--- config.mk ---
export PLATFORM = asap7
export DESIGN_NAME = serial_add_ctrl
export DESIGN_NICKNAME = d
export VERILOG_FILES = /design/src/rtl/serial_add_pkg.sv /design/src/rtl/slice_adder.sv /design/src/rtl/serial_add_ctrl.sv
export SDC_FILE = /design/constraint.sdc
export NUM_CORES = 1
export LEC_CHECK = 0
export BUFFER_PORTS_ARGS = -buffer_cell BUFx2_ASAP7_75t_R
export CAP_MARGIN = 20
export CORE_MARGIN = 2.5
export CORE_UTILIZATION = 52
export CORNER = TC
export CTS_BUF_LIST = BUFx2_ASAP7_75t_R BUFx4_ASAP7_75t_R BUFx8_ASAP7_75t_R
export DETAILED_ROUTE_END_ITERATION = 10
export HOLD_SLACK_MARGIN = 10.0
export MAX_ROUTING_LAYER = M5
export PLACE_DENSITY = 0.79
export SKIP_CTS_REPAIR_TIMING = 1
export SKIP_LAST_GASP = 1
export SYNTH_ARGS = -nofsm -noshare
export SYNTH_HDL_FRONTEND = slang
export SYNTH_SLANG_ARGS = --single-unit
--- constraint.sdc ---
# times in ps, capacitances in fF
create_clock -name clk -period 430 [get_ports clk]
set_input_delay 0 -clock clk [delete_from_list [all_inputs] [get_ports clk]]
set_output_delay 0 -clock clk [all_outputs]
set_load 1 [all_outputs]
--- src/rtl/serial_add_pkg.sv ---
// Shared types and sizing helpers for the slice-serial adder.
// Latency: n/a (package only).
// Backpressure: n/a (package only).
//
// Contents: controller state enum and helpers that derive the slice count
// and slice-index counter width from WIDTH/SLICE.
package serial_add_pkg;

    typedef enum logic [1:0] {
        IDLE = 2'd0,
        RUN  = 2'd1,
        DONE = 2'd2
    } state_t;

    // Number of slices needed to cover the full operand width.
    function automatic int calc_nslices(input int width, input int slice);
        return width / slice;
    endfunction

    // Slice index counter width: ceil(log2(n)), never narrower than 1 bit.
    function automatic int calc_idx_w(input int n);
        return (n <= 1) ? 1 : $clog2(n);
    endfunction

endpackage

--- src/rtl/slice_adder.sv ---
// Narrow ripple-carry adder slice shared by the serial add controller.
// Latency: purely combinational, zero cycles.
// Backpressure: none; output follows inputs.
//
// Ports:
//   cin  - carry into bit 0
//   a, b - SLICE-bit addends
//   s    - SLICE-bit sum
//   cout - carry out of the top bit
module slice_adder #(
    parameter int SLICE = 4
) (
    input  logic             cin,
    input  logic [SLICE-1:0] a,
    input  logic [SLICE-1:0] b,
    output logic [SLICE-1:0] s,
    output logic             cout
);

    // c[i] is the carry into bit i; c[SLICE] leaves the slice.
    logic [SLICE:0] c;

    assign c[0] = cin;

    for (genvar i = 0; i < SLICE; i++) begin : g_fa
        // One full-adder cell per bit.
        assign s[i]   = a[i] ^ b[i] ^ c[i];
        assign c[i+1] = (a[i] & b[i]) | (a[i] & c[i]) | (b[i] & c[i]);
    end

    assign cout = c[SLICE];

endmodule

--- src/rtl/serial_add_ctrl.sv ---
// Adds two WIDTH-bit operands one SLICE-bit slice per clock, LSB slice first.
// Latency: out_valid rises WIDTH/SLICE edges after the accepting edge.
// Backpressure: result held in DONE until out_ready; in_ready low outside IDLE.
//
// Ports:
//   clk, rst            - clock (rising edge), async active-high reset
//   in_valid/in_ready   - operand handshake; a, b, cin sampled on accept
//   sub                 - subtract select, present only with SERIAL_ADD_CTRL_SUB_EN
//   out_valid/out_ready - result handshake; sum, cout stable while out_valid
//   busy                - high while an operation is in RUN or DONE
//
// Optional feature macro: SERIAL_ADD_CTRL_SUB_EN (adds the sub port; when
// sub=1 the result is a - b with cout=1 meaning no borrow).
module serial_add_ctrl
    import serial_add_pkg::*;
#(
    parameter int WIDTH = 16,
    parameter int SLICE = 4
) (
    input  logic             clk,
    input  logic             rst,
    input  logic             in_valid,
    output logic             in_ready,
    input  logic [WIDTH-1:0] a,
    input  logic [WIDTH-1:0] b,
    input  logic             cin,
`ifdef SERIAL_ADD_CTRL_SUB_EN
    input  logic             sub,
`endif
    output logic             out_valid,
    input  logic             out_ready,
    output logic [WIDTH-1:0] sum,
    output logic             cout,
    output logic             busy
);

    localparam int NSLICES = calc_nslices(WIDTH, SLICE);
    localparam int IDXW    = calc_idx_w(NSLICES);
    localparam logic [IDXW-1:0] LAST_K = IDXW'(NSLICES - 1);

    state_t             state_q, state_d;
    logic [IDXW-1:0]    k_q, k_d;
    logic [WIDTH-1:0]   a_q, a_d;
    logic [WIDTH-1:0]   b_q, b_d;
    logic               carry_q, carry_d;
    logic [WIDTH-1:0]   sum_q, sum_d;
    logic               cout_q, cout_d;

    logic [SLICE-1:0]   slc_a, slc_b, slc_s;
    logic               slc_co;

    // Effective B and carry-in at accept time; subtraction is a + ~b + 1.
    logic [WIDTH-1:0]   b_in;
    logic               carry_in;

`ifdef SERIAL_ADD_CTRL_SUB_EN
    assign b_in     = sub ? ~b : b;
    assign carry_in = sub ? 1'b1 : cin;
`else
    assign b_in     = b;
    assign carry_in = cin;
`endif

    assign slc_a = a_q[k_q*SLICE +: SLICE];
    assign slc_b = b_q[k_q*SLICE +: SLICE];

    slice_adder #(
        .SLICE (SLICE)
    ) u_slice (
        .cin  (carry_q),
        .a    (slc_a),
        .b    (slc_b),
        .s    (slc_s),
        .cout (slc_co)
    );

    always_comb begin
        state_d = state_q;
        k_d     = k_q;
        a_d     = a_q;
        b_d     = b_q;
        carry_d = carry_q;
        sum_d   = sum_q;
        cout_d  = cout_q;

        case (state_q)
            IDLE: begin
                if (in_valid) begin
                    a_d     = a;
                    b_d     = b_in;
                    carry_d = carry_in;
                    k_d     = '0;
                    state_d = RUN;
                end
            end
            RUN: begin
                sum_d[k_q*SLICE +: SLICE] = slc_s;
                carry_d = slc_co;
                if (k_q == LAST_K) begin
                    cout_d  = slc_co;
                    k_d     = '0;
                    state_d = DONE;
                end else begin
                    k_d = k_q + IDXW'(1);
                end
            end
            DONE: begin
                // sum/cout stay put after the handshake until the next run.
                if (out_ready) begin
                    state_d = IDLE;
                end
            end
            default: begin
                state_d = IDLE;
            end
        endcase
    end

    always_ff @(posedge clk or posedge rst) begin
        if (rst) begin
            state_q <= IDLE;
            k_q     <= '0;
            a_q     <= '0;
            b_q     <= '0;
            carry_q <= 1'b0;
            sum_q   <= '0;
            cout_q  <= 1'b0;
        end else begin
            state_q <= state_d;
            k_q     <= k_d;
            a_q     <= a_d;
            b_q     <= b_d;
            carry_q <= carry_d;
            sum_q   <= sum_d;
            cout_q  <= cout_d;
        end
    end

    assign in_ready  = (state_q == IDLE);
    assign out_valid = (state_q == DONE);
    assign busy      = (state_q != IDLE);
    assign sum       = sum_q;
    assign cout      = cout_q;

endmodule
== Word level (Yosys, flattened, before mapping) ==
Index checks and enable logic that the tools add are counted.

* Add/sub/neg operators: 2
* Equality and inequality tests: 6
* Shift operators: 4
* Mux-type cells: 10
* Bitwise operators: 28
* Reductions and logical operators: 7

{| class="wikitable"
|+ Operators by type and width
! kind !! count
|-
| $neg A4 Y34 || 1
|-
| $shift A4 B34 Y16 const A || 1
|-
| $shiftx A4 B34 Y16 || 1
|-
| $shiftx A16 B5 Y4 || 2
|-
| $bwmux W16 || 1
|-
| $and A1 B1 Y1 || 12
|-
| $mux W2 || 5
|-
| $or A1 B1 Y1 || 8
|-
| $xor A1 B1 Y1 || 8
|-
| $pmux W2 S3 || 1
|-
| $reduce_and A2 Y1 || 3
|-
| $eq A2 B2 Y1 const B || 2
|-
| $ne A2 B2 Y1 const B || 2
|-
| $pmux W2 S2 || 1
|-
| $reduce_bool A2 Y1 || 2
|-
| $reduce_and A3 Y1 || 1
|-
| $add A2 B1 Y2 const B || 1
|-
| $eq A2 B1 Y1 const B || 1
|-
| $logic_not A2 Y1 || 1
|-
| $ne A2 B1 Y1 const B || 1
|-
| $pmux W1 S2 || 1
|-
| $mux W1 || 1
|}

* Register bits after elaboration: 54
* Input port bits: 37
* Output and inout port bits: 20
* Word-level logic and storage cells: 64

== Longest topological paths before layout ==
Gate-level depths: netlist of the first run.

* Depth after elaboration: 14
* Depth in mapped cells: 12
* Depth with buffers taken out: 11

== Modules after synthesis ==
Synthesis of the first run repeated with hierarchy kept, for this count alone.

* Cell total of the unflattened synthesis: 277
* Area, all modules: 40.984 µm²

{| class="wikitable"
|+ By module, submodules not included
! module !! instances !! cells an instance !! area each (µm²) !! seq. area each (µm²)
|-
| serial_add_ctrl || 1 || 267 || 39.730 || 20.470
|-
| slice_adder || 1 || 10 || 1.254 || 0.000
|}

== Least setup slack after synthesis of the first run ==
Ideal clock, no wire load.

* Path type: register to register
* Start: reg k_q[0]
* End: reg sum_q[11], in the netlist sum[11]
* Setup time: 24.8 ps
* Arrival time: 418.9 ps
* Required time: 405.2 ps
* Slack: -13.7 ps
* Stages on the path, launching flop included: 13
* Path buffers: 2
* Period minus slack after synthesis: 443.7 ps
* Path through: DFFASRHQNx1 BUFx3 BUFx3 OA211x2 NOR2x1 FAx1 INVx1 FAx1 FAx1 INVx1 FAx1 AND5x1 AOI21x1

* Cells in the longest elaborated chain, start to end: 13
* Elaborated cells on any way between the ends: 29
* Classes of those cells: add/sub: 1; shift: 4; mux: 1; bitwise: 23

{| class="wikitable"
|+ Ends and longest elaborated chain
! item !! RTL line !! RTL
|-
| start, declared || serial_add_ctrl.sv:42 || <nowiki>logic [IDXW-1:0] k_q, k_d;</nowiki>
|-
| start signal, assigned || serial_add_ctrl.sv:130 || <nowiki>k_q <= k_d;</nowiki>
|-
| $shiftx A16 B5 Y4, on equally long branches || serial_add_ctrl.sv:64, serial_add_ctrl.sv:65 ||
|-
| $and A1 B1 Y1 || slice_adder.sv:28 || <nowiki>assign c[i+1] = (a[i] & b[i]) | (a[i] & c[i]) | (b[i] & c[i]);</nowiki>
|-
| $or A1 B1 Y1 (2 in series) || slice_adder.sv:28 ||
|-
| $and A1 B1 Y1 || slice_adder.sv:28 ||
|-
| $or A1 B1 Y1 (2 in series) || slice_adder.sv:28 ||
|-
| $and A1 B1 Y1 || slice_adder.sv:28 ||
|-
| $or A1 B1 Y1 (2 in series) || slice_adder.sv:28 ||
|-
| $xor A1 B1 Y1 || slice_adder.sv:27 || <nowiki>assign s[i] = a[i] ^ b[i] ^ c[i];</nowiki>
|-
| $shiftx A4 B34 Y16 || serial_add_ctrl.sv:97 || <nowiki>sum_d[k_q*SLICE +: SLICE] = slc_s;</nowiki>
|-
| $bwmux W16 (*) || serial_add_ctrl.sv:97 ||
|-
| end signal, assigned || serial_add_ctrl.sv:134 || <nowiki>sum_q <= sum_d;</nowiki>
|-
| end, declared || serial_add_ctrl.sv:46 || <nowiki>logic [WIDTH-1:0] sum_q, sum_d;</nowiki>
|}

Every way passes the cells marked *; elsewhere a longest branch is shown, timed or not.
A chain may end at the register's enable or synchronous reset.

== Worst setup path in the final report of the first run ==
Same ends and word-level chain as after synthesis.

==> impl_metrics.toml, run 1 <==
[die]
die_x_um = 13.8
initial_core_util_pct = 53.5
die_area_sq_um = 192
rows = 32
io_pins = 57
die_h_um = 13.8
coreArea_sq_um = 76.0

[drt]
dr_wl_m4_um = 93
vias = 3204
top_layer_used = "M5"
via_per_inst = 5.84
drtIter0Drc = 90
wl_per_cell_um = 1.64
drc_errors = 0
wl_m3_um = 458
wl_um = 899
ant_nets = 0
wl_m2_um = 308
firstDrtPassIters = 4

[timing]
final.setup.tns_ps = 0
rsz0062_at_grt = "no"
finalSetupViolations = 0
hold_slack_ps = -22.8
worstMarginPinSlew_ps = 232
hold_violations = 40
fmax_mhz = 2440
fin_crit_ps = 409
post-route-period-util_pct = 95.2
finClkSkew_ps = 5.91
relSlewSlack_pct = 27.4
report.final.slew_viol_count = 0

[clock_tree]
clock_path_buffers = 2
clkSlewWorstSetupHoldPaths_ps = 42
cts_buffers = 5
clock-sinks = 54
cts-root-buf = "BUFx2"
cts_tree = "done"
h-tree-depth = 2
clock_latency_ps = 57

[global_route]
grt_pass1_vias = 2597
grt_pass1_wl_mm = 1.28
grt_overflow = 0
grt_max_degree = 55
track_usage_pct = 6.56

[worst_setup_path]
startpoint_type = "flop"
cp.arrival_ps = 464
critPathKind = "flop to flop"
worstPathMaxFanout = 18
critPathCaptureType = "flop"
worstPathRequired_ps = 485

[final_layout]
layout-drive-gt1-share_pct = 48.2
synthToLayoutAreaGrowth_pct = 38.5
nets = 526
fillerInstances = 385
antennaDiodeCount = 0
final_cells = 549

[place]
gp_congestion = 0.610
dp_cells = 437
io_buffers = 56
post-dp-hpwl_um = 625

[synth]
syn_avg_cell_area_sq_um = 0.149
synth_top_area_share_pct = 50.3
yosysWarningCount = 1
ys_seq_area_share_pct = 50.3
synth-seq-cells = 54
synth_cells = 273
ys_top_cells_by_count = "54 x DFFASRHQNx1, 44 x NAND2x1, 38 x INVx1, 32 x OA21x2, 13 x AO21x1"
postSynth.asyncResetShare_pct = 100
yosysMostFrequentCell = "DFFASRHQNx1"
yosysUniqueCellTypes = 27
synth-simple-area-share_pct = 19.2
synthAdderAreaFrac_pct = 2.01
synthTopCellsByArea = "DFFASRHQNx1 50%, NAND2x1 9.5%, OA21x2 8.0%"
synth_comb_area_leader = "compound AO/OA/AOI/OAI gates"
ys.flop_type = "DFFASRHQNx1"
synth_top_area_cell = "DFFASRHQNx1"
synth_compound_area_share_pct = 19.7
synth-xor-area-share_pct = 0
syn_area_sq_um = 40.7

[min_path]
min_path_type = "input pin to flop"

[job]
cap_violations = 0

[status]
violations = "hold timing"
outcome = "complete, but fails checks"

[pwr]
power_leakage_nw = 37.7
ir_drop_mv = 5.47
powerDensity_mw_per_mm2 = 17400
==> routing by layer <==
| layer | global-route usage (%) | up-vias |
|---|---|---|
| M1 | - | 1257 |
| M2 | 10.4 | 1722 |
| M3 | 9.24 | 185 |
| M4 | 2.55 | 40 |
| M5 | 2.62 | 0 |
| M6 | - | 0 |
| M7 | - | - |
==> cells in the final DEF, fill, tap and decap left out, types with 9 or more instances in the layout <==
master       synthesis  final
TIEHIx1              1     54
INVx1               38     37
DFFASRHQNx1         54     54
AOI21x1             10     10
AO21x1              13     13
NAND2x1             44     44
OA211x2             12     12
BUFx2                6    166
AND4x1               9      9
OA21x2              32     32
==> worst paths after layout <==
kind                         from  endpoint  slack [ps]  cells after the start
max in group asynchronous     rst    b_q[5]         390                      2
max reg2reg                k_q[0]   sum[11]          21                     13
min in group asynchronous     rst    a_q[5]         -10                      2
max                        k_q[0]   sum[11]          21                     13
min                           cin   carry_q         -23                      4
min reg2reg                sum[2]    sum[2]          56                      1
==> kinds of logic (layout without fill, tap and decap cells) <==
logic type | count (synthesis) | count (layout)
flip-flops | 54 | 54
adder cells (fa/ha/maj) | 4 | 4
AO/OA/AOI/OAI | 75 | 75
other | 1 | 54
AND/OR/NAND/NOR | 82 | 82
buffers and inverters | 57 | 216
==> power by group <==
part,switching [mW],internal (mW)
combinational,0.289,0.315
clock,0.0419,0.0165
sequential,0.0583,0.260
total,0.389,0.591
==> registers in the layout, summed over array words and instances (netlist names) <==
name	flops
sum	16
cout	1
carry_q	1
b_q	16
state_q	2
k_q	2
a_q	16
==> critical path: stages, from the launching register on <==
cell	delay [ps]
DFFASRHQNx1	77
BUFx10	36
NAND2x1	13
OA211x2	29
NOR2x1	14
FAx1	25
INVx1	18
FAx1	31
FAx1	26
INVx1	19
FAx1	41
BUFx3	26
AND5x1	38
AOI21x1	11
==> layout make-up <==
type                    instances  area, sq um  share of cell area [%]
tie cells                      54         2.36                    4.19
clock buffers                   7        0.510                   0.905
multi-input cells             161         16.6                    29.5
repair buffers                170         12.8                    22.7
inverters                      39         1.74                    3.08
well taps                      64         1.87                    3.31
flip-flops and latches         54         20.5                    36.3
==> stage by stage <==
stage	util (%)	area, sq um	worst slack (ps)	power (mW)
after global placement	63.2	48.1	27.3	0.845
after floorplan	-	43.1	1.75	0.760
final	74.1	56.4	20.7	0.980
after global routing	74.1	56.4	0.800	1.02
after CTS	63.9	48.6	15.4	0.908
after detailed placement	63.2	48.1	20.3	0.853
(Power assumes the default switching activity.)
==> run 2: changes to the inputs <==
==> constraint.sdc (replaced) <==
# times in ps, capacitances in fF
create_clock -name clk -period 430 [get_ports clk]
set_input_delay 21.5 -clock clk [delete_from_list [all_inputs] [get_ports clk]]
set_output_delay 21.5 -clock clk [all_outputs]
set_load 1 [all_outputs]
==> impl_metrics.toml, run 2 (synthesized netlist as in run 1, its figures left out) <==
[status]
outcome = "finished, final reports clean"

[global_route]
grt_max_degree = 55
grt_overflow = 0
track_usage_pct = 6.56
grt_pass1_vias = 2597
grt_pass1_wl_mm = 1.28

[timing]
fmax_mhz = 2430
final.setup.tns_ps = 0
finClkSkew_ps = 5.68
relSlewSlack_pct = 27.9
worstMarginPinSlew_ps = 231
hold_violations = 0
rsz0062_at_grt = "no"
finalSetupViolations = 0
finalWorstSetupSlack_ps = 18.7
report.final.slew_viol_count = 0
fin_crit_ps = 411
post-route-period-util_pct = 95.6
hold_slack_ps = 11.4

[drt]
wl_per_cell_um = 1.66
firstDrtPassIters = 4
ant_nets = 0
drtIter0Drc = 94
drc_errors = 0
vias = 3179
via_per_inst = 5.89
wl_um = 897

[final_layout]
multiInputGateArea_sq_um = 16.6
utilization_pct = 73.3
layout-drive-gt1-share_pct = 47.3
antennaDiodeCount = 0
synthToLayoutAreaGrowth_pct = 36.9
regArea_sq_um = 20.5
nets = 517
fillerInstances = 390
final_common_cell = "BUFx2"
finalInstanceArea_sq_um = 55.7
most-common-layout-cells = "157 x BUFx2, 54 x DFFASRHQNx1, 54 x TIEHIx1"

[job]
cap_violations = 0

[die]
die_x_um = 13.8
initial_core_util_pct = 53.5
coreArea_sq_um = 76.0
io_pins = 57
rows = 32
die_h_um = 13.8
die_area_sq_um = 192

[place]
io_buffers = 56
pre_cts_ws_ps = 20.3
placedInstanceArea_sq_um = 48.1
gp_congestion = 0.610
post-dp-hpwl_um = 625

[worst_setup_path]
reg2regPathDepth = 13
critPathKind = "flop to flop"
cp.arrival_ps = 465
worstReg2RegEnd = "sum[11]"
critPathCaptureType = "flop"
worstPathMaxFanout = 18
slowest_stage = "DFFASRHQNx1"
slowest_delay_ps = 77
path_buf_inv = 4
startpoint_type = "flop"
critPathTopFamily = "adder cells"
crit_chain = "BUFx10, NAND2x1, OA211x2, NOR2x1, FAx1, INVx1, FAx1, FAx1, INVx1, FAx1, BUFx3, AND5x1, AOI21x1"
crit_top_cell = "FAx1"
worstPathRequired_ps = 484
r2r_start = "k_q[0]"
r2r_slack_ps = 19

[clock_tree]
clock_path_buffers = 2
cts_buffers = 5
cts_tree = "done"
clkSlewWorstSetupHoldPaths_ps = 43
clock_latency_ps = 57
cts-root-buf = "BUFx2"
clock-sinks = 54
h-tree-depth = 2

[pwr]
powerDensity_mw_per_mm2 = 17300
internal-power_mw = 0.581
p_seq_share_pct = 33.0
p_sw_mw = 0.384
p_comb_share_pct = 61.0
sw_frac_of_total_pct = 39.8
ir_drop_mv = 5.39
clkPwrFrac_pct = 6.0
power_leakage_nw = 36.9

[min_path]
min_path_type = "input pin to async pin"
run 2: per-layer routing:
| metal | part of all wire [%] | vias up | wire length, um | track usage [%] |
|---|---|---|---|---|
| M7 | 0 | - | 0 | - |
| M6 | 0 | 0 | 0 | - |
| M5 | 4.6 | 0 | 41 | 2.62 |
| M4 | 9.9 | 38 | 89 | 2.55 |
| M3 | 51 | 181 | 459 | 9.24 |
| M2 | 34 | 1720 | 307 | 10.4 |
| M1 | - | 1240 | - | - |
run 2: power by group through the flow:
| stage | sequential [mW] | combinational, mW | clock [mW] |
|---|---|---|---|
| after floorplan | 0.313 | 0.446 | 0 |
| after global placement | 0.323 | 0.523 | 0 |
| after detailed placement | 0.323 | 0.529 | 0 |
| after CTS | 0.317 | 0.531 | 0.0597 |
| after global routing | 0.323 | 0.620 | 0.0622 |
| final | 0.318 | 0.588 | 0.0583 |
run 2: worst register-to-register path, stage by stage (launching register included):
cell	delay, ps
DFFASRHQNx1	77
BUFx10	36
NAND2x1	17
OA211x2	29
NOR2x1	15
FAx1	25
INVx1	18
FAx1	32
FAx1	26
INVx1	19
FAx1	41
BUFx3	26
AND5x1	38
AOI21x1	11
run 2: cell type report:
type                       count  share of cell area (%)
timing repair buffer         161                    21.8
inverter                      39                    3.11
tie                           54                    4.24
tap                           64                    3.35
multi-input combinational    161                    29.8
sequential                    54                    36.7
clock buffer                   7                   0.916
run 2: stage by stage:
step	total power [mW]	instances
3_3_place_gp	0.845	437
4_1_cts	0.908	444
5_1_grt	1.01	540
2_1_floorplan	0.760	326
6_report	0.964	540
3_5_place_dp	0.853	437
run 2: worst max path at each step:
stage	cells past startpoint	end	startpoint	slack, ps
floorplan	12	sum[11]	k_q[0]	2
CTS	13	sum[11]	k_q[0]	15
finish	13	sum[11]	k_q[0]	19
detailed placement	13	sum[11]	k_q[0]	20
global placement	13	sum[11]	k_q[0]	27
global route	13	sum[11]	k_q[0]	1
==> run 3: changes to the inputs <==
Settings changed: REMOVE_ABC_BUFFERS set to 1.
==> impl_metrics.toml, run 3 (synthesized netlist as in run 1, its figures left out) <==
[clock_tree]
clock_latency_ps = 60
cts_buffers = 5
cts_tree = "done"
cts-root-buf = "BUFx2"
clkSlewWorstSetupHoldPaths_ps = 49
clock-sinks = 54
clock_path_buffers = 2
h-tree-depth = 2

[place]
dp_cells = 437
placedInstanceArea_sq_um = 47.9
io_buffers = 56
post-dp-hpwl_um = 626
gp_congestion = 0.619

[global_route]
track_usage_pct = 6.51
grt_max_degree = 55
grt_pass1_vias = 2568
grt_pass1_wl_mm = 1.27
grt_overflow = 0

[min_path]
min_path_type = "input pin to async pin"

[timing]
relSlewSlack_pct = 22.8
report.final.slew_viol_count = 0
fmax_mhz = 2400
worstMarginPinSlew_ps = 247
fin_crit_ps = 416
post-route-period-util_pct = 96.7
hold_slack_ps = 2.94
finalSetupViolations = 0
rsz0062_at_grt = "no"
hold_violations = 0
finClkSkew_ps = 7.48

[final_layout]
final_common_cell = "BUFx2"
nets = 524
final_cells = 548
fillerInstances = 403
most-common-layout-cells = "163 x BUFx2, 54 x DFFASRHQNx1, 54 x TIEHIx1"
utilization_pct = 74.2
layout-drive-gt1-share_pct = 48.8
finalInstanceArea_sq_um = 56.4
antennaDiodeCount = 0
synthToLayoutAreaGrowth_pct = 38.7

[drt]
drtIter0Drc = 100
vias = 3179
via_per_inst = 5.80
wl_m2_um = 308
ant_nets = 0
firstDrtPassIters = 4
dr_wl_m4_um = 96
drc_errors = 0
wl_m3_um = 446
wl_um = 889
wl_per_cell_um = 1.62

[die]
die_x_um = 13.8
initial_core_util_pct = 53.5
io_pins = 57
die_h_um = 13.8
rows = 32
die_area_sq_um = 192
coreArea_sq_um = 76.0

[worst_setup_path]
cp.arrival_ps = 455
reg2regPathDepth = 13
r2r_slack_ps = 14
worstReg2RegEnd = "sum[11]"
startpoint_type = "flop"
worstPathMaxFanout = 5
crit_start = "k_q[0]"
r2r_start = "k_q[0]"
critPathCaptureType = "flop"
cp-endpoint = "sum[11]"
worstPathRequired_ps = 469
critPathKind = "flop to flop"

[pwr]
ir_drop_mv = 5.12
power_leakage_nw = 37.3
power.total_mw = 0.991
powerDensity_mw_per_mm2 = 17600

[status]
outcome = "finished, final reports clean"

[job]
cap_violations = 0
==> run 3: final cells by class <==
cell class                      count  area (sq um)  area share, %
Sequential cell                    54          20.5           36.3
Multi-Input combinational cell    161          16.9           29.9
Timing Repair Buffer              168          12.5           22.1
Tie cell                           54          2.36           4.18
Tap cell                           64          1.87           3.31
Inverter                           39          1.75           3.10
Clock buffer                        7         0.612           1.08
Clock inverter                      1        0.0583          0.103
==> run 3: power by group <==
group / switching, mW / internal (mW)
Combinational: 0.288 / 0.311
Clock: 0.0448 / 0.0226
Sequential: 0.0646 / 0.260
==> run 3: per-stage QoR <==
step | setup WS (ps) | TNS [ps]
4_1_cts | -11.6 | -17.0
3_5_place_dp | -0.133 | -0.133
3_3_place_gp | 11.2 | 0
2_1_floorplan | -86.6 | -528
5_1_grt | 1.30 | 0
6_report | 14.1 | 0
==> run 3: critical path, stage by stage (launching register included) <==
cell and delay (ps):
DFFASRHQNx1 78, BUFx6f 28, NAND2x1 10, OA211x2 31, NOR2x2 14, FAx1 26, INVx1 19, FAx1 35
FAx1 25, INVx1 20, FAx1 45, BUFx3 27, AND5x2 23, AOI21x1 13
==> run 3: worst min-delay path by stage <==
stage	slack [ps]	cells past startpoint	startpoint	to
2_1_floorplan	32	2	out_ready	state_q[1]
3_3_place_gp	49	2	b[14]	b_q[14]
3_5_place_dp	49	2	a[14]	a_q[14]
4_1_cts	-27	2	a[5]	a_q[5]
5_1_grt	11	4	b[2]	b_q[2]
6_report	3	2	rst	b_q[9]
==> run 3: routing by layer <==
| layer | GRT usage, % | part of all wire [%] |
|---|---|---|
| M6 | - | 0 |
| M5 | 2.00 | 4.2 |
| M7 | - | 0 |
| M4 | 2.96 | 11 |
| M2 | 10.6 | 35 |
| M3 | 9.07 | 50 |
